`src/rtl/bsh_pkg.sv`:
```
// Shared types and constants for the barrel-shifter arbiter slice.
package bsh_pkg;

    localparam int BSH_W   = 32;
    localparam int BSH_SHW = 5;

    localparam logic BSH_LEFT  = 1'b0;
    localparam logic BSH_RIGHT = 1'b1;

    typedef struct packed {
        logic [31:0] data;
        logic        dir;
        logic [4:0]  sh;
    } bsh_op_t;

endpackage

```
`src/rtl/bsh_32.sv`:
```
// Combinational 32-bit logical barrel shifter, zero fill; dir 0 = left, 1 = right.
module bsh_32
    import bsh_pkg::*;
(
    input  logic [BSH_W-1:0]   data,
    input  logic               dir,
    input  logic [BSH_SHW-1:0] sh,
    output logic [BSH_W-1:0]   result
);

    assign result = (dir == BSH_RIGHT) ? (data >> sh) : (data << sh);

endmodule

```
`src/rtl/rr_pick.sv`:
```
// Round-robin picker: first asserted valid at or above ptr, wrapping at N-1.
module rr_pick #(
    parameter int N  = 4,
    parameter int IW = $clog2(N)
) (
    input  logic [N-1:0]  valid,
    input  logic [IW-1:0] ptr,
    output logic [N-1:0]  grant,
    output logic [IW-1:0] idx,
    output logic          any
);

    logic found;

    always_comb begin
        grant = '0;
        idx   = '0;
        found = 1'b0;
        for (int k = 0; k < N; k++) begin
            logic [IW:0] cand;
            cand = {1'b0, ptr} + (IW+1)'(k);
            // explicit wrap so non-power-of-two N never aliases onto unused indices
            if (cand > (IW+1)'(N-1)) begin
                cand = cand - (IW+1)'(N);
            end
            if (!found && valid[cand[IW-1:0]]) begin
                found = 1'b1;
                idx   = cand[IW-1:0];
            end
        end
        grant[idx] = found;
        any        = found;
    end

endmodule

```
`src/rtl/bsh_arb.sv`:
```
// Round-robin arbiter sharing one bsh_32 among NREQ requesters, one registered response channel.
module bsh_arb
    import bsh_pkg::*;
#(
    parameter int NREQ = 4,
    parameter int IDW  = $clog2(NREQ)
) (
    input  logic                    clk,
    input  logic                    rst,
    input  logic [NREQ-1:0]         req_valid,
    output logic [NREQ-1:0]         req_ready,
    input  logic [NREQ*BSH_W-1:0]   req_data,
    input  logic [NREQ-1:0]         req_dir,
    input  logic [NREQ*BSH_SHW-1:0] req_sh,
    output logic                    rsp_valid,
    input  logic                    rsp_ready,
    output logic [BSH_W-1:0]        rsp_data,
    output logic [IDW-1:0]          rsp_id
);

    bsh_op_t         ops [NREQ];
    bsh_op_t         sel_op;
    logic [NREQ-1:0] grant;
    logic [IDW-1:0]  win;
    logic [IDW-1:0]  ptr;
    logic [IDW-1:0]  ptr_next;
    logic            any_valid;
    logic            accept_ok;
    logic            xfer;
    logic [BSH_W-1:0] shift_res;

    always_comb begin
        for (int i = 0; i < NREQ; i++) begin
            ops[i].data = req_data[BSH_W*i +: BSH_W];
            ops[i].dir  = req_dir[i];
            ops[i].sh   = req_sh[BSH_SHW*i +: BSH_SHW];
        end
    end

    rr_pick #(
        .N  (NREQ),
        .IW (IDW)
    ) u_pick (
        .valid (req_valid),
        .ptr   (ptr),
        .grant (grant),
        .idx   (win),
        .any   (any_valid)
    );

    assign sel_op = ops[win];

    bsh_32 u_bsh (
        .data   (sel_op.data),
        .dir    (sel_op.dir),
        .sh     (sel_op.sh),
        .result (shift_res)
    );

    // ready depends on rsp_ready combinationally so a drain and reload share one cycle
    assign accept_ok = !rsp_valid || rsp_ready;
    assign xfer      = any_valid && accept_ok && !rst;
    assign req_ready = xfer ? grant : '0;
    assign ptr_next  = (win == IDW'(NREQ-1)) ? '0 : win + IDW'(1);

    always_ff @(posedge clk or posedge rst) begin
        if (rst) begin
            ptr       <= '0;
            rsp_valid <= 1'b0;
            rsp_data  <= '0;
            rsp_id    <= '0;
        end else if (xfer) begin
            ptr       <= ptr_next;
            rsp_valid <= 1'b1;
            rsp_data  <= shift_res;
            rsp_id    <= win;
        end else if (rsp_ready) begin
            rsp_valid <= 1'b0;
        end
    end

endmodule
```
`config.mk`:
```
export PLATFORM = asap7
export DESIGN_NAME = bsh_arb
export DESIGN_NICKNAME = d
export VERILOG_FILES = /design/src/rtl/bsh_pkg.sv /design/src/rtl/bsh_32.sv /design/src/rtl/rr_pick.sv /design/src/rtl/bsh_arb.sv
export SDC_FILE = /design/constraint.sdc
export NUM_CORES = 1
export LEC_CHECK = 0
export ABC_AREA = 1
export BUFFER_PORTS_ARGS = -buffer_cell BUFx2_ASAP7_75t_R
export CORE_MARGIN = 1
export CORE_UTILIZATION = 30
export CORNER = BC
export CTS_CLUSTER_SIZE = 14
export DETAILED_ROUTE_END_ITERATION = 10
export HOLD_SLACK_MARGIN = 2.0
export PLACE_DENSITY = 0.62
export SYNTH_ARGS = -nofsm -noshare
export SYNTH_HDL_FRONTEND = slang
export SYNTH_SLANG_ARGS = --single-unit
```
`constraint.sdc`:
```
# times in ps, capacitances in fF
create_clock -name clk -period 840 [get_ports clk]
set_input_delay 168 -clock clk [delete_from_list [all_inputs] [get_ports clk]]
set_output_delay 168 -clock clk [all_outputs]
set_load 1 [all_outputs]
```
==> run_results.csv, run 1 <==
group,metric,value,unit
floorplan,start_util,30.6,%
clock_network,cts_root_buf,"BUFx4",
clock_network,cts_tree,"done",
drt,num_vias,10800,
sta,period_share,75.6,%
clock_network,htree_levels,2,
clock_network,cts_buffers,5,
drt,wl_m3,1560,um
clock_network,clockBufferDepth,2,
global_routing,gr-total-overflow,0,
drt,wl_per_cell,2.27,um
critical_path,cp.required,868,ps
clock_network,cts_setup_buffers,0,
logic_synthesis,synth-seq-cells,37,
finish,drive_gt1_share,20.0,%
drt,routed_wl,3470,um
drt,via_per_inst,7.08,
clock_network,post_cts_resized,0,
clock_network,clkSinkCount,37,
sta,fin_skew,2.81,ps
logic_synthesis,netlist_top_cells_area,"OAI21x1 (23%), AOI21x1 (23%), NOR2x1 (15%)",
logic_synthesis,synth_warnings,1,
floorplan,die_y,22.6,um
critical_path,slowest_stage,"INVx2",
floorplan,die_width,22.6,um
run,cap_violations,0,
status,status,"complete, no violations",
sta,post-route-min-period,635,ps
critical_path,worst_ep_arrival_time,664,ps
global_routing,grt_pass1_vias,9784,
floorplan,io_pins,198,
sta,tightestPinTransition,224,ps
hold_path,min_to,"rsp_valid",
drt,drt_iter0_markers,146,
drt,first_pass_iters,3,
place,post-dp-hpwl,2880,um
logic_synthesis,ys_seq_area_share,11.0,%
sta,clock.fmax,1570,MHz
sta,final_max_slew_viol_count,0,
critical_path,path_max_fanout,39,
floorplan,core_area,416,um2
clock_network,clk_pin_slew,17,ps
sta,setup_viol_count_final,0,
drt,drt-m2-wl,1450,um
critical_path,cp_cell_sequence,"BUFx2, NAND2x1, NAND2x1, NOR2x2, INVx1, NOR2x1, NAND2x1, NOR2x1, INVx1, OAI21x1, NOR2x1, AOI22x1, NAND3x2, INVx2, BUFx6f, OR3x1, AOI21x1, NOR2x1, AOI21x1",
logic_synthesis,synth_cells,1212,
sta,rsz0062_at_grt,"false",
hold_path,hold_class,"reg -> reg",
clock_network,clk_latency,43,ps
logic_synthesis,synth_top_area_share,22.8,%
critical_path,rrSetupSlack,220,ps
hold_path,hp-start,"rsp_valid",
logic_synthesis,synth_largest_area_cell,"OAI21x1",
sta,hold_violations,0,
global_routing,grt_first_pass_wirelength,5380,um
logic_synthesis,syn_area_per_cell,0.105,um2
drt,ant_nets,0,
finish,diodes,0,
drt,dr_wl_m4,395,um
floorplan,row_count,75,
place,io_buffers,197,
critical_path,start_kind,"input port",
critical_path,r2r_end,"rsp_data[22]",
place,routabilityCongestion,0.584,
logic_synthesis,netlist_area,127,um2
sta,timing.slew.headroom,29.9,%
global_routing,grt_use_total,8.20,%
finish,syn2layout_area_growth,11.8,%
critical_path,cp_common_cell,"NOR2x1",
clock_network,hold_buffers,0,
critical_path,r2r_cells,19,
critical_path,max_stage_delay,81,ps
critical_path,path_class,"in -> reg",
hold_path,min_path_cells,1,
sta,fin_setup_tns,0,ps
floorplan,die_area,510,um2
global_routing,grt_max_degree,78,
critical_path,cp-end-kind,"flop",
finish,layout.nets,1536,
drt,drc_errors,0,
logic_synthesis,yosysUniqueCellTypes,28,
critical_path,r2r_start,"ptr[0]",
==> critical path: cells and delay by family <==
| kind | cells | cell delay (ps) |
|---|---|---|
| AND/OR/NAND/NOR | 10 | 208 |
| buffers and inverters | 5 | 168 |
| AO/OA/AOI/OAI | 4 | 93 |
==> worst max-delay path by stage <==
stage / from / endpoint / slack (ps) / cells after the start
after CTS: req_valid[0] / rsp_data[22] / 212 / 19
after floorplan: rst / req_ready[2] / 306 / 6
final: req_valid[0] / rsp_data[22] / 205 / 19
after global routing: req_valid[0] / rsp_data[6] / 183 / 19
after global placement: req_valid[0] / rsp_data[22] / 171 / 19
after detailed placement: req_valid[0] / rsp_data[22] / 167 / 19
==> stage by stage <==
step           cells  utilization [%]  cell area (um2)  setup WS, ps  hold WS (ps)
2_1_floorplan   1248                -              129           306          39.1
3_3_place_gp    1520             34.0              141           171          40.9
3_5_place_dp    1520             34.0              141           167          41.3
4_1_cts         1528             34.2              142           212          41.5
5_1_grt         1528             34.2              142           183          43.0
6_report        1528             34.2              142           205          41.5
==> flip-flops by register name, summed over array words and instances (netlist names) <==
signal and flops:
rsp_data 32, ptr 2, rsp_valid 1, rsp_id 2
==> cell usage after synthesis, drive strengths merged <==
library cell and count:
AND3 10, AO21 33, XOR2 1, NOR2 219, AOI21 247, AND2 22, NOR3 4, INV 132
AOI22 3, TIEHI 1, AOI211 1, NAND3 3, BUF 87, OA21 19, NAND2 129, OR3 15
OAI21 249, DFFASRHQN 37
==> cell type report <==
cell class / count / area [um2]
multi-input cells: 955 / 99.8
clock buffers: 7 / 0.758
clock inverters: 1 / 0.0729
flip-flops and latches: 37 / 14.0
tie cells: 37 / 1.62
repair buffers: 209 / 15.6
fillers: 2109 / 273
inverters: 132 / 5.95
well taps: 150 / 4.37
==> per-layer routing <==
layer  up-vias  GRT usage (%)  share of wire, %
M1        4295              -                 -
M2        5804           20.6                42
M3         636           15.1                45
M4          80           3.21                11
M5           2           1.11               1.8
M6           0              0                 0
M7           -              0                 0
==> cells by family (layout without fill, tap and decap cells) <==
family,after synthesis,in the layout,share of synthesized area (%)
xor+xnor,1,1,0.126
simple gates,402,402,28.4
other cells,1,37,0.0344
flops,37,37,11.0
compound gates,552,552,49.8
buf+inv,219,349,10.6
==> placed cells by master (no fill, tap or decap) <==
cell type    count
AO21x1          33
BUFx4            5
AND2x4           1
OR3x1           15
INVx2            5
BUFx8            1
OA21x2          19
AND3x1          10
BUFx2          198
NAND3x2          1
NAND2x2          3
AOI22x1          3
OAI21x1        249
NAND3x1          2
AND2x2          21
BUFx6f           4
BUFx3            8
NOR3x1           4
NAND2x1        126
INVx1          124
INVx3            3
NOR2x1         214
XOR2x2           1
TIEHIx1         37
INVx4            1
AOI211x1         1
DFFASRHQNx1     37
NOR2x2           5
AOI21x1        247
Power of run 1 is left out: the tool's default activity adds up to more than one toggle a clock period on the data nets, which glitch-free logic cannot reach.
==> run 2, diff against run 1 <==
--- a/config.mk
+++ b/config.mk
@@ -13,7 +13,7 @@
 export CTS_CLUSTER_SIZE = 14
 export DETAILED_ROUTE_END_ITERATION = 10
 export HOLD_SLACK_MARGIN = 2.0
-export PLACE_DENSITY = 0.62
+export PLACE_DENSITY = 0.64
 export SYNTH_ARGS = -nofsm -noshare
 export SYNTH_HDL_FRONTEND = slang
 export SYNTH_SLANG_ARGS = --single-unit
==> constraint.sdc (replaced) <==
# times in ps, capacitances in fF
create_clock -name clk -period 550 [get_ports clk]
set_input_delay 110 -clock clk [delete_from_list [all_inputs] [get_ports clk]]
set_output_delay 110 -clock clk [all_outputs]
set_load 1 [all_outputs]
==> run 2 against run 1 <==
Final cell count grew 1.2%. Register-to-register slack lost 170 ps. Clock-buffer cell count grew 1. Wire length grew 2.9%. Critical path depth is the same. Via count is essentially flat. First-iteration DRC count shrank 25%. Hold slack gained 0.39 ps. Largest cell class unchanged.
==> run_results.csv, run 2 (synthesis gave the netlist of run 1 again) <==
group,metric,value,unit
status,status,"complete, no violations",
global_routing,gr-total-overflow,0,
place,post-dp-hpwl,3010,um
sta,clock.fmax,1980,MHz
sta,period_share,91.7,%
finish,layout.cells.most_common,"OAI21x1",
floorplan,die_width,22.6,um
hold_path,min_to,"rsp_valid",
global_routing,grt_first_pass_wirelength,5530,um
clock_network,clkSinkCount,37,
finish,seqCellArea,14.0,um2
floorplan,die_y,22.6,um
critical_path,worst_ep_arrival_time,533,ps
drt,num_vias,10800,
drt,via_per_inst,7.00,
global_routing,grt_pass1_vias,10100,
floorplan,io_pins,198,
clock_network,cts_buffers,5,
global_routing,grt_use_total,8.48,%
critical_path,cp.required,578,ps
finish,drive_gt1_share,21.1,%
clock_network,hold_buffers,0,
finish,multi_input_area,99.8,um2
floorplan,start_util,30.6,%
critical_path,path_class,"reg -> reg",
critical_path,cp-end-kind,"flop",
finish,top_register,"rsp_data",
clock_network,cts_setup_buffers,0,
critical_path,r2r_end,"rsp_data[27]",
clock_network,clk_latency,42,ps
drt,drt_iter0_markers,109,
finish,finalNonFillerCells,1546,
clock_network,clockBufferDepth,2,
critical_path,path_max_fanout,61,
sta,rsz0062_at_grt,"false",
finish,diodes,0,
sta,tightestPinTransition,219,ps
finish,largest_reg_flops,32,
finish,nFillCells,2116,
finish,top_regs,"rsp_data x32, ptr x2, rsp_id x2",
sta,post-route-min-period,505,ps
clock_network,clk_pin_slew,17,ps
drt,drc_errors,0,
drt,first_pass_iters,4,
finish,final_cell_mix,"OAI21x1 (249), AOI21x1 (247), NOR2x1 (214)",
finish,layout.nets,1554,
critical_path,max_stage_delay,67,ps
place,routabilityCongestion,0.595,
critical_path,start_kind,"flop",
finish,fin_util,34.9,%
clock_network,post_cts_resized,0,
global_routing,grt_max_degree,62,
finish,syn2layout_area_growth,14.0,%
clock_network,cts_tree,"done",
place,io_buffers,197,
run,cap_violations,0,
critical_path,slowest_stage,"DFFASRHQNx1",
sta,hold_violations,0,
hold_path,min_path_cells,1,
sta,fin_skew,2.31,ps
sta,fin_setup_tns,0,ps
drt,ant_nets,0,
sta,final_max_slew_viol_count,0,
drt,wl_per_cell,2.31,um
floorplan,row_count,75,
hold_path,hp-start,"rsp_valid",
critical_path,rrSetupSlack,45,ps
clock_network,cts_root_buf,"BUFx4",
critical_path,cp_cell_sequence,"BUFx3, XOR2x2, INVx2, NAND2x1, NAND2x1, OAI21x1, OAI21x1, INVx2, NAND2x1, AOI21x1, NOR2x2, BUFx6f, AOI21x1, NOR2x1, NOR2x1, OAI21x1, NAND2x1, AOI21x1, AOI21x1",
place,place_inst,1538,
critical_path,r2r_start,"ptr[0]",
drt,routed_wl,3570,um
clock_network,htree_levels,2,
sta,timing.slew.headroom,31.7,%
hold_path,hold_class,"reg -> reg",
critical_path,r2r_cells,19,
floorplan,core_area,416,um2
sta,setup_slack,45.4,ps
floorplan,die_area,510,um2
place,pre_cts_slack,58.9,ps
sta,setup_viol_count_final,0,
[run 2: cell types whose count changed in the layout (fill, tap and decap cells not counted), sizes merged]
cell,before,now
BUF,216,235
INV,133,132
[run 2: how the worst max path moves through the flow]
| stage | startpoint | end | slack, ps | depth (start not counted) |
|---|---|---|---|---|
| after floorplan | rst | req_ready[2] | 132 | 6 |
| after global placement | req_valid[0] | rsp_data[14] | 61 | 21 |
| after detailed placement | req_valid[0] | rsp_data[14] | 59 | 21 |
| after CTS | ptr[0] | req_ready[3] | 59 | 10 |
| after global routing | ptr[0] | rsp_data[27] | 39 | 19 |
| final | ptr[0] | rsp_data[27] | 45 | 19 |
[run 2: final cells by class]
class	count	area share [%]
Timing Repair Buffer	227	12.5
Sequential cell	37	9.68
Tie cell	37	1.12
Inverter	132	4.10
Clock buffer	8	0.724
Multi-Input combinational cell	955	68.8
Tap cell	150	3.02
[run 2: stage by stage]
stage          instance area [um2]  hold WS, ps
3_3_place_gp                   144         40.8
4_1_cts                        145         42.2
5_1_grt                        145         44.0
3_5_place_dp                   144         42.1
6_report                       145         41.9
2_1_floorplan                  129         39.1
[run 2: routing by layer]
| metal | vias to the layer above | track usage [%] | wire, um |
|---|---|---|---|
| M1 | 4331 | - | - |
| M2 | 5763 | 20.3 | 1390 |
| M3 | 651 | 16.2 | 1640 |
| M4 | 79 | 3.96 | 465 |
| M5 | 0 | 1.00 | 70 |
| M6 | 0 | 0 | 0 |
| M7 | - | 0 | 0 |
[run 2: critical path: cells and delay by family (launching register included)]
family / cells / cell delay, ps
buffers and inverters: 4 / 93
and+or+nand+nor: 7 / 104
AOI/OAI and AO/OA: 7 / 118
DFF: 1 / 67
xor gates and xnor gates: 1 / 33
Power of run 2 is left out for the same reason.
